`src/rtl/sha_shift_pkg.sv`:
```
// Shared op codes, FSM state codes and amount-width helper for the sequential shifter.
package sha_shift_pkg;
  localparam logic [1:0] OP_SHR  = 2'b00;
  localparam logic [1:0] OP_ROTR = 2'b01;
  localparam logic [1:0] OP_SHL  = 2'b10;
  localparam logic [1:0] OP_SAR  = 2'b11;

  localparam logic [1:0] ST_IDLE  = 2'd0;
  localparam logic [1:0] ST_SHIFT = 2'd1;
  localparam logic [1:0] ST_DONE  = 2'd2;

  function automatic int amt_width(input int width);
    return $clog2(width);
  endfunction
endpackage

```
`src/rtl/shift_rotate_seq_if.sv`:
```
// Request/response valid-ready bundle for shift_rotate_seq.
interface shift_rotate_seq_if #(
  parameter int WIDTH = 32
);
  localparam int AMT_W = sha_shift_pkg::amt_width(WIDTH);

  logic             in_valid;
  logic             in_ready;
  logic [WIDTH-1:0] in_data;
  logic [AMT_W-1:0] in_amt;
  logic [1:0]       in_op;
  logic             out_valid;
  logic             out_ready;
  logic [WIDTH-1:0] out_data;

  modport master (
    output in_valid, in_data, in_amt, in_op, out_ready,
    input  in_ready, out_valid, out_data
  );
  modport slave (
    input  in_valid, in_data, in_amt, in_op, out_ready,
    output in_ready, out_valid, out_data
  );
endinterface

```
`src/rtl/shift_step.sv`:
```
// Combinational single-step shifter: moves data by s (0..STEP) bits per op.
// Op 11 is an arithmetic shift only when SHIFTER_SAR_EN is defined, else plain SHR.
module shift_step
  import sha_shift_pkg::*;
#(
  parameter int WIDTH = 32,
  parameter int STEP  = 4,
  localparam int SW   = $clog2(STEP + 1)
) (
  input  logic [WIDTH-1:0] data,
  input  logic [1:0]       op,
  input  logic [SW-1:0]    s,
  output logic [WIDTH-1:0] result
);
  always_comb begin
    result = data >> s;
    case (op)
      // shifting left by WIDTH yields zero, so s==0 degenerates cleanly
      OP_ROTR: result = (data >> s) | (data << (WIDTH - int'(s)));
      OP_SHL:  result = data << s;
`ifdef SHIFTER_SAR_EN
      OP_SAR:  result = $unsigned($signed(data) >>> s);
`endif
      default: ;
    endcase
  end
endmodule

```
`src/rtl/shift_rotate_seq.sv`:
```
// Sequential shift/rotate unit: STEP bits per clock, valid/ready on both sides.
// Optional SAR on op 11 via SHIFTER_SAR_EN.
module shift_rotate_seq
  import sha_shift_pkg::*;
#(
  parameter int WIDTH = 32,
  parameter int STEP  = 4
) (
  input logic             clk,
  input logic             rst,
  shift_rotate_seq_if.slave bus
);
  localparam int AMT_W = amt_width(WIDTH);
  localparam int SW    = $clog2(STEP + 1);

  logic [1:0]       state;
  logic [AMT_W-1:0] rem;
  logic [1:0]       op;
  logic [WIDTH-1:0] data;
  logic [WIDTH-1:0] stepped;
  logic [SW-1:0]    s;

  // explicit min keeps rem from ever wrapping below zero
  assign s = (int'(rem) < STEP) ? SW'(rem) : SW'(STEP);

  shift_step #(.WIDTH(WIDTH), .STEP(STEP)) u_step (
    .data   (data),
    .op     (op),
    .s      (s),
    .result (stepped)
  );

  always_ff @(posedge clk or posedge rst) begin
    if (rst) begin
      state <= ST_IDLE;
      rem   <= '0;
      op    <= '0;
      data  <= '0;
    end else begin
      case (state)
        ST_IDLE: if (bus.in_valid) begin
          data  <= bus.in_data;
          op    <= bus.in_op;
          rem   <= bus.in_amt;
          state <= (bus.in_amt == '0) ? ST_DONE : ST_SHIFT;
        end
        ST_SHIFT: begin
          data <= stepped;
          rem  <= rem - AMT_W'(s);
          if (int'(rem) <= STEP) state <= ST_DONE;
        end
        ST_DONE: if (bus.out_ready) state <= ST_IDLE;
        default: state <= ST_IDLE;
      endcase
    end
  end

  assign bus.in_ready  = (state == ST_IDLE);
  assign bus.out_valid = (state == ST_DONE);
  assign bus.out_data  = data;
endmodule

```
`src/flat_wrapper.sv`:
```
// flat-port wrapper written by rule: the top's interface ports become plain ports
module shift_rotate_seq_flat import sha_shift_pkg::*;
#(
  parameter int WIDTH = 32,
  parameter int STEP  = 4
)
  (clk, rst, bus_in_valid, bus_in_data, bus_in_amt, bus_in_op, bus_out_ready, bus_in_ready, bus_out_valid, bus_out_data);
  shift_rotate_seq_if #(.WIDTH(WIDTH)) bus_i ();
  input logic clk;
  input logic rst;
  input wire logic [$bits(bus_i.in_valid)-1:0] bus_in_valid;
  input wire logic [$bits(bus_i.in_data)-1:0] bus_in_data;
  input wire logic [$bits(bus_i.in_amt)-1:0] bus_in_amt;
  input wire logic [$bits(bus_i.in_op)-1:0] bus_in_op;
  input wire logic [$bits(bus_i.out_ready)-1:0] bus_out_ready;
  output wire logic [$bits(bus_i.in_ready)-1:0] bus_in_ready;
  output wire logic [$bits(bus_i.out_valid)-1:0] bus_out_valid;
  output wire logic [$bits(bus_i.out_data)-1:0] bus_out_data;
  assign bus_i.in_valid = bus_in_valid;
  assign bus_i.in_data = bus_in_data;
  assign bus_i.in_amt = bus_in_amt;
  assign bus_i.in_op = bus_in_op;
  assign bus_i.out_ready = bus_out_ready;
  assign bus_in_ready = bus_i.in_ready;
  assign bus_out_valid = bus_i.out_valid;
  assign bus_out_data = bus_i.out_data;
  shift_rotate_seq #(.WIDTH(WIDTH), .STEP(STEP)) u_core (.clk(clk), .rst(rst), .bus(bus_i));
endmodule
```
`config.mk`:
```
export PLATFORM = ihp-sg13g2
export DESIGN_NAME = shift_rotate_seq_flat
export DESIGN_NICKNAME = d
export VERILOG_FILES = /design/src/rtl/sha_shift_pkg.sv /design/src/rtl/shift_rotate_seq_if.sv /design/src/rtl/shift_step.sv /design/src/rtl/shift_rotate_seq.sv /design/src/flat_wrapper.sv
export SDC_FILE = /design/constraint.sdc
export NUM_CORES = 1
export LEC_CHECK = 0
export ABC_AREA = 1
export BUFFER_PORTS_ARGS = -buffer_cell sg13g2_buf_4
export CAP_MARGIN = 20
export CORE_ASPECT_RATIO = 1.75
export CORE_MARGIN = 30
export CORE_UTILIZATION = 45
export CTS_CLUSTER_SIZE = 5
export DETAILED_ROUTE_END_ITERATION = 6
export PLACE_DENSITY = 0.65
export SLEW_MARGIN = 20
export SYNTH_ARGS = -nofsm -noshare
export SYNTH_HDL_FRONTEND = slang
export SYNTH_SLANG_ARGS = --single-unit
```
`constraint.sdc`:
```
create_clock -name clk -period 1.4 [get_ports clk]
set_input_delay 0.21 -clock clk [delete_from_list [all_inputs] [get_ports clk]]
set_output_delay 0.21 -clock clk [all_outputs]
set_load 0.1 [all_outputs]
```
-- Yosys cells after proc, flatten, opt, wreduce, memory -nomap -nowiden
Index checks and enable logic that the tools add are counted.
- add/sub/neg operators: 2
- $lt $le $gt $ge: 2
- equal/unequal tests: 7
- shift operators: 3
- mux-type cells: 11
- bitwise logic cells: 1
- reductions and logical operators: 6
- operators with widths (cell ; number):
    one-hot mux 32 bit (2 select lines) ; 2
    two-way mux 32 bit ; 1
    OR 32 bit ; 1
    << shifter 32 x 3 -> 32 bit ; 1
    << shifter 32 x 32 -> 32 bit ; 1
    >> shifter 32 x 3 -> 32 bit ; 1
    one-hot mux 5 bit (2 select lines) ; 1
    two-way mux 2 bit ; 4
    subtractor 6 x 3 -> 7 bit (first input constant) ; 1
    one-hot mux 2 bit (3 select lines) ; 1
    <= comparator 5 x 3 -> 1 bit (second input constant) ; 1
    logical NOT 5 bit ; 1
    less-than comparator 5 x 3 -> 1 bit (second input constant) ; 1
    two-way mux 5 bit ; 1
    subtractor 5 x 3 -> 5 bit ; 1
    == test 2 x 1 -> 1 bit (second input constant) ; 2
    == test 2 bit (second input constant) ; 2
    inequality test 2 bit (second input constant) ; 2
    AND reduction 2 bit ; 2
    two-way mux 3 bit ; 1
    AND reduction 3 bit ; 1
    logical NOT 2 bit ; 1
    inequality test 2 x 1 -> 1 bit (second input constant) ; 1
    nonzero test 2 bit ; 1
- bits in registers: 41
- input bits: 43
- output and inout port bits: 34

-- Depth between registers and ports, before layout
Gate-level depths: netlist (run 1).
- depth in word-level cells: 7
- depth in mapped cells: 14

-- Modules after synthesis
A second synthesis (run 1) with hierarchy kept.
- cells, all modules: 790
- area total of the unflattened synthesis: 8406.0 um^2
- modules (own cells, without submodules) (module ; instances ; cells each ; area each (um^2) ; sequential area each (um^2)):
    shift_step ; 1 ; 553 ; 4621.2 ; 0.0
    shift_rotate_seq ; 1 ; 237 ; 3784.8 ; 2008.5

-- Worst setup path before layout (run 1)
Ideal clock, no wire load.
- path type: reg2reg
- from: reg u_core.state[0]
- to: reg u_core.rem[4]
- library setup time: 0.126 ns
- arrival time: 1.562 ns
- data required time: 1.274 ns
- path slack: -0.287 ns
- stages on the path, launching flop included: 6
- buffers on the path: 1
- clock period less this slack: 1.687 ns
- path through: dfrbpq_1 -> buf_1 -> nor2_1 -> nand2_1 -> nand3b_1 -> o21ai_1
- longest elaborated chain between the ends: 3
- elaborated cells on any way between the ends: 6
- ends and longest elaborated chain (what ; line ; source):
    start, declared ; shift_rotate_seq.sv:16 ; logic [1:0] state;
    start signal, assigned ; shift_rotate_seq.sv:45 ; state <= (bus.in_amt == '0) ? ST_DONE : ST_SHIFT;
    logical NOT 2 bit * ; -- ;
    net bus_in_ready ; flat_wrapper.sv:16 ; output wire logic [$bits(bus_i.in_ready)-1:0] bus_in_ready;
    inequality test 2 bit (no line) / nonzero test 2 bit (equally long branches) ; -- ;
    AND reduction 2 bit (no line) ; -- ;
    end signal, assigned ; shift_rotate_seq.sv:44 ; rem <= bus.in_amt;
    end signal, assigned ; shift_rotate_seq.sv:49 ; rem <= rem - AMT_W'(s);
    end, declared ; shift_rotate_seq.sv:17 ; logic [AMT_W-1:0] rem;
Mark *: on every way through the listed nets, which the timed path passes. The rest lies on a longest branch.
A chain may end at the register's enable or synchronous reset.

-- Worst setup path after layout (run 1)
- from: reg u_core.rem[4]
- to: reg u_core.data[22] (netlist: u_core.bus.out_data[22])
- longest elaborated chain between the ends: 7
- elaborated cells on any way between the ends: 9
- ends and longest elaborated chain (what ; line ; source):
    less-than comparator 5 x 3 -> 1 bit * ; shift_rotate_seq.sv:24 ; assign s = (int'(rem) < STEP) ? SW'(rem) : SW'(STEP);
    two-way mux 3 bit * ; shift_rotate_seq.sv:24 ;
    subtractor 6 x 3 -> 7 bit ; shift_step.sv:19 ; OP_ROTR: result = (data >> s) | (data << (WIDTH - int'(s)));
    << shifter 32 x 32 -> 32 bit ; shift_step.sv:19 ;
    OR 32 bit ; shift_step.sv:19 ;
    one-hot mux 32 bit (2 select lines) * ; shift_step.sv:17 ; case (op)
    one-hot mux 32 bit (2 select lines) * ; shift_rotate_seq.sv:40 ; case (state)
    end signal, assigned ; shift_rotate_seq.sv:42 ; data <= bus.in_data;
    end signal, assigned ; shift_rotate_seq.sv:48 ; data <= stepped;
    end, declared ; shift_rotate_seq.sv:19 ; logic [WIDTH-1:0] data;
Every way passes the cells marked *; elsewhere a longest branch is shown, timed or not.

==> flow_summary.html, run 1 <==
<table>
<tr><th>Metric</th><th>Value</th></tr>
<tr><th colspan="2">Outcome</th></tr>
<tr><td>Outcome</td><td>complete, no violations</td></tr>
<tr><th colspan="2">STA</th></tr>
<tr><td>RSZ-0062 raised after global routing</td><td>yes</td></tr>
<tr><td>Setup violations, final</td><td>0</td></tr>
<tr><td>Final Hold Violating Endpoints</td><td>0</td></tr>
<tr><td>Time the worst path needs with I/O delays and setup</td><td>around 1400 ps</td></tr>
<tr><td>Number of max-fanout violations in the final report</td><td>0</td></tr>
<tr><td>Clock skew</td><td>approximately 7.5 ps</td></tr>
<tr><td>Worst Tran Pin Value</td><td>between 200 and 300 ps</td></tr>
<tr><td>Max Clock Freq</td><td>730 MHz</td></tr>
<tr><td>Post-route clock period utilization</td><td>97.8%</td></tr>
<tr><td>Headroom to the max-slew limit</td><td>88.8%</td></tr>
<tr><td>Number of max-slew violations in the final report</td><td>0</td></tr>
<tr><td>Hold slack final</td><td>approximately 230 ps</td></tr>
<tr><th colspan="2">Detailed routing</th></tr>
<tr><td>First-pass iteration count of the detailed router</td><td>4</td></tr>
<tr><td>Via count normalized by instance count</td><td>around 6.3</td></tr>
<tr><td>Post-route Metal2 wirelength</td><td>around 13 mm</td></tr>
<tr><td>Drt first-iter violations</td><td>412</td></tr>
<tr><td>Metal4 layer wire length in the routed design</td><td>2.98 mm</td></tr>
<tr><td>Antenna viol nets, final</td><td>0</td></tr>
<tr><td>Routed vias</td><td>between 5000 and 6000</td></tr>
<tr><td>Final routed wire length divided by cell count</td><td>27.1 um</td></tr>
<tr><td>Top Layer Used</td><td>Metal5</td></tr>
<tr><td>Metal3 WL post-DR</td><td>between 9 and 10 mm</td></tr>
<tr><td>DRC errors left</td><td>0</td></tr>
<tr><td>Final WL</td><td>25.2 mm</td></tr>
<tr><th colspan="2">Floorplanning</th></tr>
<tr><td>Core area</td><td>0.0174 mm2</td></tr>
<tr><td>Die Outline Area</td><td>0.0378 mm2</td></tr>
<tr><td>FP Rows</td><td>46</td></tr>
<tr><td>Tapcell count</td><td>0</td></tr>
<tr><td>I/O pin count</td><td>77</td></tr>
<tr><td>Chip Width</td><td>about 160 um</td></tr>
<tr><td>Starting utilization of the core area</td><td>45.7%</td></tr>
<tr><td>Die height</td><td>236 um</td></tr>
<tr><th colspan="2">Setup path</th></tr>
<tr><td>Crit. End Element</td><td>flop</td></tr>
<tr><td>Chain of cells forming the critical path</td><td>nor2_2 &gt; nand3_1 &gt; buf_4 &gt; buf_8 &gt; nand2_2 &gt; nand3_1 &gt; nand2_2 &gt; buf_2 &gt; nor2_2 &gt; nor3_2 &gt; o21ai_1</td></tr>
<tr><td>Critical path's slowest cell</td><td>dfrbpq_2</td></tr>
<tr><td>Required time of the worst setup path</td><td>approximately 1500 ps</td></tr>
<tr><td>Crit Path Category</td><td>flop to flop</td></tr>
<tr><td>Largest fanout of any net on the critical path</td><td>5</td></tr>
<tr><td>Arrival time of the worst setup path</td><td>~1400 ps</td></tr>
<tr><td>CP peak stage delay</td><td>190 ps</td></tr>
<tr><td>Worst Setup Start Kind</td><td>flop</td></tr>
<tr><td>R2R cell count</td><td>11</td></tr>
<tr><th colspan="2">Clock network</th></tr>
<tr><td>Clock Latency Late Sink</td><td>about 180 ps</td></tr>
<tr><td>Deepest level of the CTS H-tree</td><td>3</td></tr>
<tr><td>Clock tree from TritonCTS</td><td>built</td></tr>
<tr><td>Number of buffers inserted during clock tree synthesis</td><td>9</td></tr>
<tr><td>Bufs on Longest Clock Path</td><td>2</td></tr>
<tr><td>Hold Buf Count CTS</td><td>0</td></tr>
<tr><td>Clock Root Buffer</td><td>buf_8</td></tr>
<tr><td>Clock Pin Slew Worst Setup and Hold Paths</td><td>30 ps</td></tr>
<tr><td>Count of clock tree sinks</td><td>41</td></tr>
<tr><th colspan="2">Layout</th></tr>
<tr><td>Non-filler instance count after layout</td><td>about 930</td></tr>
<tr><td>Final core area utilization</td><td>59.5%</td></tr>
<tr><td>Commonest non-fill, non-tap cells in the layout</td><td>210 x nand2_1, 100 x nand3_1, 94 x buf_1</td></tr>
<tr><td>Area delta synth-&gt;final</td><td>30.4%</td></tr>
<tr><td>Net count reported at finish</td><td>969</td></tr>
<tr><td>Most common cell after layout, fill and taps aside</td><td>nand2_1</td></tr>
<tr><td>Diodes inserted</td><td>0</td></tr>
<tr><td>Layout cell share with drive strength beyond 1</td><td>22.0%</td></tr>
<tr><th colspan="2">Global route</th></tr>
<tr><td>GRT Util Overall</td><td>8.88%</td></tr>
<tr><td>Number of antenna violations at the first check in global routing</td><td>0</td></tr>
<tr><td>Global-route wire length before repair</td><td>37.5 mm</td></tr>
<tr><td>Final global-route overflow total</td><td>0</td></tr>
<tr><td>Number of global-route vias before repair</td><td>5395</td></tr>
<tr><td>Pin count of the biggest net entering global routing</td><td>9</td></tr>
<tr><th colspan="2">Power</th></tr>
<tr><td>Standby leakage power</td><td>between 400 and 500 nW</td></tr>
<tr><td>Power density over cell area</td><td>1180 mW/mm2</td></tr>
<tr><td>Worst ir drop on vdd</td><td>0.0172 V</td></tr>
<tr><th colspan="2">Synth</th></tr>
<tr><td>Flip-flop cell with the highest count after synthesis</td><td>dfrbpq_1</td></tr>
<tr><td>Synthesized area</td><td>0.00793 mm2</td></tr>
<tr><td>Flops &amp; latches, synth</td><td>41</td></tr>
<tr><td>Synth unique cells</td><td>26</td></tr>
<tr><td>Area contributors post-synth</td><td>dfrbpq_1 25%, nand2_1 21%, nand3_1 11%</td></tr>
<tr><td>Average cell area after synthesis</td><td>10.7 um2</td></tr>
<tr><td>Warnings, synthesis</td><td>1</td></tr>
<tr><td>Sequential element share of the synthesized area</td><td>25.3%</td></tr>
<tr><td>Cell count after synthesis</td><td>739</td></tr>
<tr><td>Yosys top cell by area</td><td>dfrbpq_1</td></tr>
<tr><td>Syn_nets</td><td>782</td></tr>
<tr><td>Area share of the largest cell type after synthesis</td><td>25.3%</td></tr>
<tr><th colspan="2">Place</th></tr>
<tr><td>Placed Instances</td><td>about 900</td></tr>
<tr><td>Detailed-placement wirelength estimate</td><td>21.0 mm</td></tr>
<tr><td>Input/output buffers</td><td>76</td></tr>
<tr><td>Weighted congestion at the end of routability-driven global placement</td><td>around 0.52</td></tr>
<tr><th colspan="2">Run</th></tr>
<tr><td>Number of maximum-capacitance violations</td><td>0</td></tr>
<tr><th colspan="2">Min path</th></tr>
<tr><td>Number of instances on the worst hold path</td><td>3</td></tr>
<tr><td>Hold/Removal Path Class</td><td>input port to flop</td></tr>
</table>
-- logic make-up (layout without fill, tap and decap cells) --
| family | Yosys count | after routing | share of synthesized area [%] |
|---|---|---|---|
| simple gates | 508 | 508 | 52.7 |
| compound gates | 112 | 112 | 13.0 |
| buf+inv | 78 | 270 | 8.95 |
| flops | 41 | 41 | 25.3 |
-- final timing paths --
check / slack, ps / start / endpoint
worst max-delay path: 30 / u_core.rem[4] / u_core.bus.out_data[22]
worst min-delay path: 230 / bus_in_op[0] / u_core.op[0]
worst max register to register: 30 / u_core.rem[4] / u_core.bus.out_data[22]
worst min register to register: 320 / u_core.op[0] / u_core.op[0]
max in group asynchronous: 630 / rst / u_core.bus.out_data[18]
min in group asynchronous: 380 / rst / u_core.bus.out_data[12]
-- cell type report --
class | count | area [um2]
Clock buffer | 9 | 212
Clock inverter | 7 | 38.1
Fill cell | 1073 | 7020
Inverter | 35 | 214
Multi-Input combinational cell | 620 | 5360
Sequential cell | 41 | 2010
Timing Repair Buffer | 219 | 2500
-- flip-flops by register name, indices dropped and copies added, names as in the netlist --
signal               flops
u_core.state             2
u_core.bus.out_data     32
u_core.rem               5
u_core.op                2
-- report_power, final --
part	total [mW]	internal (mW)	switching (mW)
clock network	0.845	0.488	0.357
registers	2.93	2.44	0.494
logic	8.41	2.88	5.52
total	12.2	5.81	6.37
-- layer usage --
layer	track usage [%]	up-vias
Metal1	-	2836
Metal2	24.2	2593
Metal3	12.0	409
Metal4	0.916	4
Metal5	0	-
-- cell usage after synthesis (13+ instances only) --
master,count
nor2_1,77
buf_1,23
nor2b_1,18
nand3_1,100
nand4_1,13
o21ai_1,55
a21oi_1,53
nand2b_1,22
nand2_1,225
nand2_2,13
dfrbpq_1,41
inv_1,32
-- critical path: cells and delay by family, from the launching register on --
family                 cells  cell delay (ps)
AND/OR/NAND/NOR            7              660
buffers and inverters      3              290
flip-flops                 1              190
AO/OA/AOI/OAI              1               90
-- metrics by stage --
stage	setup WS [ps]	TNS [ps]	power, mW	instance area (um2)
2_1_floorplan	122	0	8.27	7940
3_3_place_gp	-38.8	-38.8	10.8	9670
3_5_place_dp	-101	-101	10.9	9670
4_1_cts	1.47	0	11.8	9960
5_1_grt	-21.3	-95.8	13.0	10300
6_report	30.4	0	12.2	10300
-- what timing repair did --
item / in CTS / in global routing
setup buffers: 2 / 21
gates resized for setup: 5 / 54
pin swaps: 3 / 20
endpoints found under the setup margin: 1 / 31
(Power assumes the default switching activity.)
==> run 2: changes to the inputs <==
--- a/config.mk
+++ b/config.mk
@@ -10,10 +10,9 @@
 export CAP_MARGIN = 20
 export CORE_ASPECT_RATIO = 1.75
 export CORE_MARGIN = 30
-export CORE_UTILIZATION = 45
+export CORE_UTILIZATION = 29
 export CTS_CLUSTER_SIZE = 5
 export DETAILED_ROUTE_END_ITERATION = 6
-export PLACE_DENSITY = 0.65
 export SLEW_MARGIN = 20
 export SYNTH_ARGS = -nofsm -noshare
 export SYNTH_HDL_FRONTEND = slang
==> constraint.sdc (replaced) <==
create_clock -name clk -period 1.7 [get_ports clk]
set_input_delay 0.255 -clock clk [delete_from_list [all_inputs] [get_ports clk]]
set_output_delay 0.255 -clock clk [all_outputs]
set_load 0.1 [all_outputs]
==> flow_summary.html, run 2 (synthesis gave the netlist of run 1 again) <==
<table>
<tr><th>Metric</th><th>Value</th></tr>
<tr><th colspan="2">Place</th></tr>
<tr><td>Pre-CTS setup slack</td><td>194 ps (+296 ps)</td></tr>
<tr><td>Weighted congestion at the end of routability-driven global placement</td><td>0.542 (+4.3%)</td></tr>
<tr><td>Input/output buffers</td><td>76 (unchanged)</td></tr>
<tr><td>Detailed-placement wirelength estimate</td><td>21.2 mm (+1.1%)</td></tr>
<tr><th colspan="2">Clock network</th></tr>
<tr><td>Setup Buffers After CTS</td><td>0 (-2)</td></tr>
<tr><td>Deepest level of the CTS H-tree</td><td>3 (unchanged)</td></tr>
<tr><td>Bufs on Longest Clock Path</td><td>2 (unchanged)</td></tr>
<tr><td>Count of clock tree sinks</td><td>41 (unchanged)</td></tr>
<tr><td>Clock Root Buffer</td><td>buf_8</td></tr>
<tr><td>Clock Latency Late Sink</td><td>180 ps (about the same)</td></tr>
<tr><td>Number of buffers inserted during clock tree synthesis</td><td>9 (unchanged)</td></tr>
<tr><td>Clock Pin Slew Worst Setup and Hold Paths</td><td>30 ps (about the same)</td></tr>
<tr><td>Clock tree from TritonCTS</td><td>built</td></tr>
<tr><td>Hold Buf Count CTS</td><td>0 (unchanged)</td></tr>
<tr><td>Number of instances resized during post-cts repair</td><td>0 (-5)</td></tr>
<tr><th colspan="2">Floorplanning</th></tr>
<tr><td>Die Outline Area</td><td>0.0516 mm2 (+37%)</td></tr>
<tr><td>FP Rows</td><td>57 (+24%)</td></tr>
<tr><td>I/O pin count</td><td>77 (unchanged)</td></tr>
<tr><td>Core area</td><td>0.0268 mm2 (+54%)</td></tr>
<tr><td>Chip Width</td><td>185 um (+15%)</td></tr>
<tr><td>Starting utilization of the core area</td><td>29.6% (-16 points)</td></tr>
<tr><td>Tapcell count</td><td>0 (unchanged)</td></tr>
<tr><td>Die height</td><td>279 um (+18%)</td></tr>
<tr><th colspan="2">Power</th></tr>
<tr><td>Worst ir drop on vdd</td><td>0.0238 V (+38%)</td></tr>
<tr><td>Standby leakage power</td><td>1100 nW (+130%)</td></tr>
<tr><td>Power density over cell area</td><td>993 mW/mm2 (-16%)</td></tr>
<tr><th colspan="2">Detailed routing</th></tr>
<tr><td>Metal3 WL post-DR</td><td>9.45 mm (-1.5%)</td></tr>
<tr><td>Final routed wire length divided by cell count</td><td>28.7 um (+5.8%)</td></tr>
<tr><td>Drt first-iter violations</td><td>496 (+20%)</td></tr>
<tr><td>First-pass iteration count of the detailed router</td><td>5 (+1)</td></tr>
<tr><td>Final WL</td><td>25.1 mm (-0.61%)</td></tr>
<tr><td>Antenna viol nets, final</td><td>0 (unchanged)</td></tr>
<tr><td>Metal4 layer wire length in the routed design</td><td>2.71 mm (-9.2%)</td></tr>
<tr><td>Post-route Metal2 wirelength</td><td>12.9 mm (+2.2%)</td></tr>
<tr><td>Via count normalized by instance count</td><td>6.28 (about the same)</td></tr>
<tr><td>Routed vias</td><td>5496 (-5.9%)</td></tr>
<tr><td>DRC errors left</td><td>0 (unchanged)</td></tr>
<tr><th colspan="2">Layout</th></tr>
<tr><td>Net count reported at finish</td><td>913 (-5.8%)</td></tr>
<tr><td>Layout cell share with drive strength beyond 1</td><td>14.9% (-7.2 points)</td></tr>
<tr><td>Flip-flop count of the largest register, all copies and words added</td><td>32 (unchanged)</td></tr>
<tr><td>Diodes inserted</td><td>0 (unchanged)</td></tr>
<tr><td>Area delta synth-&gt;final</td><td>19.2%</td></tr>
<tr><td>Most common cell after layout, fill and taps aside</td><td>nand2_1</td></tr>
<tr><td>Commonest non-fill, non-tap cells in the layout</td><td>225 x nand2_1, 100 x nand3_1, 80 x buf_4</td></tr>
<tr><td>Number of fill cells in the layout</td><td>1931 (+80%)</td></tr>
<tr><th colspan="2">Setup path</th></tr>
<tr><td>Worst Setup Start Kind</td><td>flop</td></tr>
<tr><td>Arrival time of the worst setup path</td><td>1590 ps (+170 ps)</td></tr>
<tr><td>Largest fanout of any net on the critical path</td><td>7 (+2)</td></tr>
<tr><td>Crit. End Element</td><td>flop</td></tr>
<tr><td>Reg-to-reg critical path endpoint</td><td>u_core.bus.out_data[3]</td></tr>
<tr><td>R2R cell count</td><td>11 (unchanged)</td></tr>
<tr><td>Worst setup slack for register-to-register paths</td><td>170 ps (+140 ps)</td></tr>
<tr><td>Levels on crit path</td><td>11 (unchanged)</td></tr>
<tr><td>Crit Path Category</td><td>flop to flop</td></tr>
<tr><td>CP Buf/Inv Count</td><td>4 (+1)</td></tr>
<tr><td>Required time of the worst setup path</td><td>1770 ps (+320 ps)</td></tr>
<tr><td>Critical path's slowest cell</td><td>inv_1</td></tr>
<tr><td>Worst setup path startpoint</td><td>u_core.rem[2]</td></tr>
<tr><td>Chain of cells forming the critical path</td><td>inv_1 &gt; nand2_2 &gt; buf_1 &gt; nand2_1 &gt; inv_1 &gt; buf_1 &gt; nand3_1 &gt; and2_1 &gt; nand2_1 &gt; nand2b_1 &gt; nand2_1</td></tr>
<tr><td>Most used cell along the critical path</td><td>nand2_1</td></tr>
<tr><td>CP peak stage delay</td><td>210 ps (+20 ps)</td></tr>
<tr><td>Dominant delay contributor by cell family on the critical path</td><td>buffers and inverters</td></tr>
<tr><td>RR Startpoint</td><td>u_core.rem[2]</td></tr>
<tr><th colspan="2">Global route</th></tr>
<tr><td>GRT Util Overall</td><td>6.53% (-2.3 points)</td></tr>
<tr><td>Pin count of the biggest net entering global routing</td><td>9 (unchanged)</td></tr>
<tr><td>Number of global-route vias before repair</td><td>5208 (-3.5%)</td></tr>
<tr><td>Final global-route overflow total</td><td>0 (unchanged)</td></tr>
<tr><td>Global-route wire length before repair</td><td>37.2 mm (-0.82%)</td></tr>
<tr><td>Number of antenna violations at the first check in global routing</td><td>0 (unchanged)</td></tr>
<tr><th colspan="2">STA</th></tr>
<tr><td>Sum of negative setup slack</td><td>0 ps (unchanged)</td></tr>
<tr><td>Headroom to the max-slew limit</td><td>89.3% (+0.52 points)</td></tr>
<tr><td>Number of max-fanout violations in the final report</td><td>0 (unchanged)</td></tr>
<tr><td>Max Clock Freq</td><td>655 MHz (-10%)</td></tr>
<tr><td>Clock skew</td><td>3.47 ps (-4.04 ps)</td></tr>
<tr><td>Post-route clock period utilization</td><td>89.8% (-8.0 points)</td></tr>
<tr><td>RSZ-0062 raised after global routing</td><td>no</td></tr>
<tr><td>Setup violations, final</td><td>0 (unchanged)</td></tr>
<tr><td>Number of max-slew violations in the final report</td><td>0 (unchanged)</td></tr>
<tr><td>Final Worst Setup Slack</td><td>174 ps (+143 ps)</td></tr>
<tr><td>Time the worst path needs with I/O delays and setup</td><td>1530 ps (+157 ps)</td></tr>
<tr><td>Worst Tran Pin Value</td><td>269 ps (-12.9 ps)</td></tr>
<tr><td>Final Hold Violating Endpoints</td><td>0 (unchanged)</td></tr>
<tr><th colspan="2">Min path</th></tr>
<tr><td>Endpoint of the worst hold-timing path</td><td>u_core.op[1]</td></tr>
<tr><td>Hold_sp</td><td>bus_in_op[1]</td></tr>
<tr><td>Hold/Removal Path Class</td><td>input port to flop</td></tr>
<tr><td>Number of instances on the worst hold path</td><td>3 (unchanged)</td></tr>
<tr><th colspan="2">Run</th></tr>
<tr><td>Number of maximum-capacitance violations</td><td>0 (unchanged)</td></tr>
<tr><th colspan="2">Outcome</th></tr>
<tr><td>Outcome</td><td>complete, no violations</td></tr>
</table>
run 2: cell count changes in the layout (fill, tap and decap cells not counted), moves of 8 or more:
cell and delta:
buf_8 -11, nor2_1 +8, nand2_1 +15, nor2_2 -8, buf_2 -14, nand2_2 -15
buf_4 -10, buf_1 -20
run 2: worst max-delay path by stage:
| stage | end | slack (ps) |
|---|---|---|
| after detailed placement | u_core.bus.out_data[8] | 190 |
| final | u_core.bus.out_data[3] | 170 |
| after floorplan | u_core.rem[4] | 10 |
| after CTS | u_core.bus.out_data[8] | 190 |
| after global placement | u_core.bus.out_data[11] | 180 |
| after global routing | u_core.bus.out_data[2] | 2 |
run 2: per-layer routing:
layer	vias up	GRT usage [%]	part of all wire, %
Metal4	4	0.821	11
Metal2	2474	17.8	51
Metal5	-	0	0.080
Metal1	2726	-	-
Metal3	292	8.54	38
run 2: area by class of cell:
class	count	area, um2	share of cell area [%]
sequential	41	2010	21.3
timing repair buffer	163	1780	18.8
clock inverter	7	38.1	0.403
inverter	35	200	2.11
clock buffer	9	212	2.25
multi-input combinational	620	5210	55.1
run 2: power by group:
part | switching (mW) | internal [mW]
clock | 0.296 | 0.402
sequential | 0.394 | 2.00
combinational | 4.36 | 1.93
run 2: per-stage QoR:
stage | cell area, um2 | hold WS, ps | instances | power (mW) | utilization (%)
floorplan | 7930 | 281 | 739 | 6.81 | -
global placement | 9200 | 296 | 859 | 8.67 | 34.3
finish | 9450 | 253 | 875 | 9.38 | 35.3
detailed placement | 9200 | 297 | 859 | 8.67 | 34.3
global route | 9450 | 233 | 875 | 10.1 | 35.3
CTS | 9450 | 233 | 875 | 9.40 | 35.3
run 2: worst min-delay path, cell delays in order:
cell,delay (ps)
buf_4,60
nor2_1,60
a21oi_1,30
==> run 3: changes to the inputs <==
--- a/config.mk
+++ b/config.mk
@@ -8,7 +8,6 @@
 export ABC_AREA = 1
 export BUFFER_PORTS_ARGS = -buffer_cell sg13g2_buf_4
 export CAP_MARGIN = 20
-export CORE_ASPECT_RATIO = 1.75
 export CORE_MARGIN = 30
 export CORE_UTILIZATION = 29
 export CTS_CLUSTER_SIZE = 5
==> flow_summary.html, run 3 (synthesis gave the netlist of run 1 again) <==
<table>
<tr><th>Metric</th><th>Value</th></tr>
<tr><th colspan="2">Outcome</th></tr>
<tr><td>Outcome</td><td>complete, no violations</td></tr>
<tr><th colspan="2">Place</th></tr>
<tr><td>Detailed-placement wirelength estimate</td><td>20.3 mm (-4.0%)</td></tr>
<tr><td>Input/output buffers</td><td>76 (unchanged)</td></tr>
<tr><td>Placed Area</td><td>0.00919 mm2 (about the same)</td></tr>
<tr><td>Weighted congestion at the end of routability-driven global placement</td><td>0.527 (-2.8%)</td></tr>
<tr><th colspan="2">Floorplanning</th></tr>
<tr><td>Starting utilization of the core area</td><td>29.6% (about the same)</td></tr>
<tr><td>Tapcell count</td><td>0 (unchanged)</td></tr>
<tr><td>I/O pin count</td><td>77 (unchanged)</td></tr>
<tr><td>Die height</td><td>225 um (-19%)</td></tr>
<tr><td>FP Rows</td><td>43 (-25%)</td></tr>
<tr><td>Chip Width</td><td>225 um (+22%)</td></tr>
<tr><td>Core area</td><td>0.0268 mm2 (about the same)</td></tr>
<tr><td>Die Outline Area</td><td>0.0508 mm2 (-1.5%)</td></tr>
<tr><th colspan="2">STA</th></tr>
<tr><td>RSZ-0062 raised after global routing</td><td>no</td></tr>
<tr><td>Max Clock Freq</td><td>628 MHz (-4.1%)</td></tr>
<tr><td>Time the worst path needs with I/O delays and setup</td><td>1590 ps (+65.7 ps)</td></tr>
<tr><td>Number of max-slew violations in the final report</td><td>0 (unchanged)</td></tr>
<tr><td>Worst Tran Pin Value</td><td>287 ps (+18.6 ps)</td></tr>
<tr><td>Hold slack final</td><td>252 ps (-1.01 ps)</td></tr>
<tr><td>Final Hold Violating Endpoints</td><td>0 (unchanged)</td></tr>
<tr><td>Clock skew</td><td>3.40 ps (-0.0633 ps)</td></tr>
<tr><td>Sum of negative setup slack</td><td>0 ps (unchanged)</td></tr>
<tr><td>Setup violations, final</td><td>0 (unchanged)</td></tr>
<tr><td>Headroom to the max-slew limit</td><td>88.5% (-0.74 points)</td></tr>
<tr><td>Number of max-fanout violations in the final report</td><td>0 (unchanged)</td></tr>
<tr><td>Post-route clock period utilization</td><td>93.7% (+3.9 points)</td></tr>
<tr><th colspan="2">Global route</th></tr>
<tr><td>Final global-route overflow total</td><td>0 (unchanged)</td></tr>
<tr><td>Number of global-route vias before repair</td><td>5480 (+5.2%)</td></tr>
<tr><td>Pin count of the biggest net entering global routing</td><td>9 (unchanged)</td></tr>
<tr><td>Number of antenna violations at the first check in global routing</td><td>0 (unchanged)</td></tr>
<tr><td>Global-route wire length before repair</td><td>37.2 mm (+0.12%)</td></tr>
<tr><td>GRT Util Overall</td><td>6.38% (-0.15 points)</td></tr>
<tr><th colspan="2">Clock network</th></tr>
<tr><td>Clock Root Buffer</td><td>buf_8</td></tr>
<tr><td>Number of buffers inserted during clock tree synthesis</td><td>9 (unchanged)</td></tr>
<tr><td>Clock tree from TritonCTS</td><td>built</td></tr>
<tr><td>Count of clock tree sinks</td><td>41 (unchanged)</td></tr>
<tr><td>Bufs on Longest Clock Path</td><td>2 (unchanged)</td></tr>
<tr><td>Clock Pin Slew Worst Setup and Hold Paths</td><td>30 ps (about the same)</td></tr>
<tr><td>Deepest level of the CTS H-tree</td><td>3 (unchanged)</td></tr>
<tr><td>Hold Buf Count CTS</td><td>0 (unchanged)</td></tr>
<tr><td>Clock Latency Late Sink</td><td>180 ps (about the same)</td></tr>
<tr><th colspan="2">Detailed routing</th></tr>
<tr><td>First-pass iteration count of the detailed router</td><td>4 (-1)</td></tr>
<tr><td>Via count normalized by instance count</td><td>6.17 (-1.8%)</td></tr>
<tr><td>DRC errors left</td><td>0 (unchanged)</td></tr>
<tr><td>Final routed wire length divided by cell count</td><td>28.3 um (-1.3%)</td></tr>
<tr><td>Drt first-iter violations</td><td>304 (-39%)</td></tr>
<tr><td>Routed vias</td><td>5362 (-2.4%)</td></tr>
<tr><td>Final WL</td><td>24.6 mm (-2.0%)</td></tr>
<tr><td>Antenna viol nets, final</td><td>0 (unchanged)</td></tr>
<tr><th colspan="2">Run</th></tr>
<tr><td>Number of maximum-capacitance violations</td><td>0 (unchanged)</td></tr>
<tr><th colspan="2">Layout</th></tr>
<tr><td>Layout cell share with drive strength beyond 1</td><td>16.1% (+1.3 points)</td></tr>
<tr><td>Most common cell after layout, fill and taps aside</td><td>nand2_1</td></tr>
<tr><td>Post-route cell area</td><td>0.00945 mm2 (about the same)</td></tr>
<tr><td>Flip-flop count of the largest register, all copies and words added</td><td>32 (unchanged)</td></tr>
<tr><td>Commonest non-fill, non-tap cells in the layout</td><td>225 x nand2_1, 100 x nand3_1, 80 x buf_4</td></tr>
<tr><td>Area delta synth-&gt;final</td><td>19.2% (about the same)</td></tr>
<tr><td>Diodes inserted</td><td>0 (unchanged)</td></tr>
<tr><td>Net count reported at finish</td><td>907 (-0.66%)</td></tr>
<tr><td>Final core area utilization</td><td>35.3% (+0.047 points)</td></tr>
<tr><th colspan="2">Setup path</th></tr>
<tr><td>Critical path's slowest cell</td><td>dfrbpq_1</td></tr>
<tr><td>Chain of cells forming the critical path</td><td>nor2_2 &gt; nand2_2 &gt; nor2_2 &gt; buf_2 &gt; buf_2 &gt; nand3_1 &gt; nand2_1 &gt; nor2_1 &gt; nor2_1 &gt; nand2_1 &gt; nand2b_1 &gt; nand2_1</td></tr>
<tr><td>CP peak stage delay</td><td>190 ps (-20 ps)</td></tr>
<tr><td>Required time of the worst setup path</td><td>1760 ps (about the same)</td></tr>
<tr><td>Most used cell along the critical path</td><td>nand2_1</td></tr>
<tr><td>Crit. End Element</td><td>flop</td></tr>
<tr><td>Arrival time of the worst setup path</td><td>1660 ps (+70 ps)</td></tr>
<tr><td>Largest fanout of any net on the critical path</td><td>8 (+1)</td></tr>
<tr><td>Worst Setup Start Kind</td><td>flop</td></tr>
<tr><td>Crit Path Category</td><td>flop to flop</td></tr>
<tr><th colspan="2">Min path</th></tr>
<tr><td>Hold/Removal Path Class</td><td>input port to flop</td></tr>
<tr><th colspan="2">Power</th></tr>
<tr><td>Worst ir drop on vdd</td><td>0.0283 V (+19%)</td></tr>
<tr><td>Power density over cell area</td><td>990 mW/mm2 (-0.32%)</td></tr>
<tr><td>Standby leakage power</td><td>1110 nW (+0.60%)</td></tr>
</table>
==> run 3: worst paths after layout <==
check | startpoint | cells past startpoint | end | slack, ps
max | u_core.rem[3] | 12 | u_core.bus.out_data[10] | 110
min | bus_in_op[0] | 3 | u_core.op[0] | 250
max reg2reg | u_core.rem[3] | 12 | u_core.bus.out_data[10] | 110
min reg2reg | u_core.rem[4] | 2 | u_core.rem[4] | 310
max in group asynchronous | rst | 3 | u_core.bus.out_data[10] | 950
min in group asynchronous | rst | 2 | u_core.rem[1] | 460
==> run 3: per-stage QoR <==
stage / std cells / power (mW) / setup WS (ps)
after floorplan: 739 / 6.81 / 12.8
after global placement: 852 / 8.61 / 154
after detailed placement: 852 / 8.64 / 152
after CTS: 868 / 9.37 / 128
after global routing: 869 / 10.0 / 0.636
final: 869 / 9.36 / 108
==> run 3: critical path, delay by kind of cell, from the launching register on <==
kind	cells	cell delay, ps
buffers and inverters	2	320
flip-flops	1	190
AND/OR/NAND/NOR	10	970
==> run 3: cell type report <==
| type | count | area, um2 |
|---|---|---|
| Clock buffer | 9 | 212 |
| Clock inverter | 7 | 38.1 |
| Fill cell | 1883 | 17300 |
| Inverter | 35 | 200 |
| Multi-Input combinational cell | 620 | 5210 |
| Sequential cell | 41 | 2010 |
| Timing Repair Buffer | 157 | 1780 |
==> run 3: layer usage <==
metal,vias up,GRT usage [%],routed length [um],share of wire [%]
Metal5,-,0,10,0.041
Metal4,2,0.237,1540,6.3
Metal3,207,10.7,11500,47
Metal2,2454,15.0,11500,47
Metal1,2699,-,-,-
==> run 3: repair_timing <==
action                                 4_1_cts  5_1_grt
resized for setup                            0        1
setup endpoints to repair                    0        3
setup buffers                                0        1
endpoints found under the hold margin        0        0
==> run 3: power by group <==
| group | internal [mW] | switching (mW) |
|---|---|---|
| logic | 1.93 | 4.33 |
| registers | 2.00 | 0.392 |
| clock network | 0.402 | 0.296 |
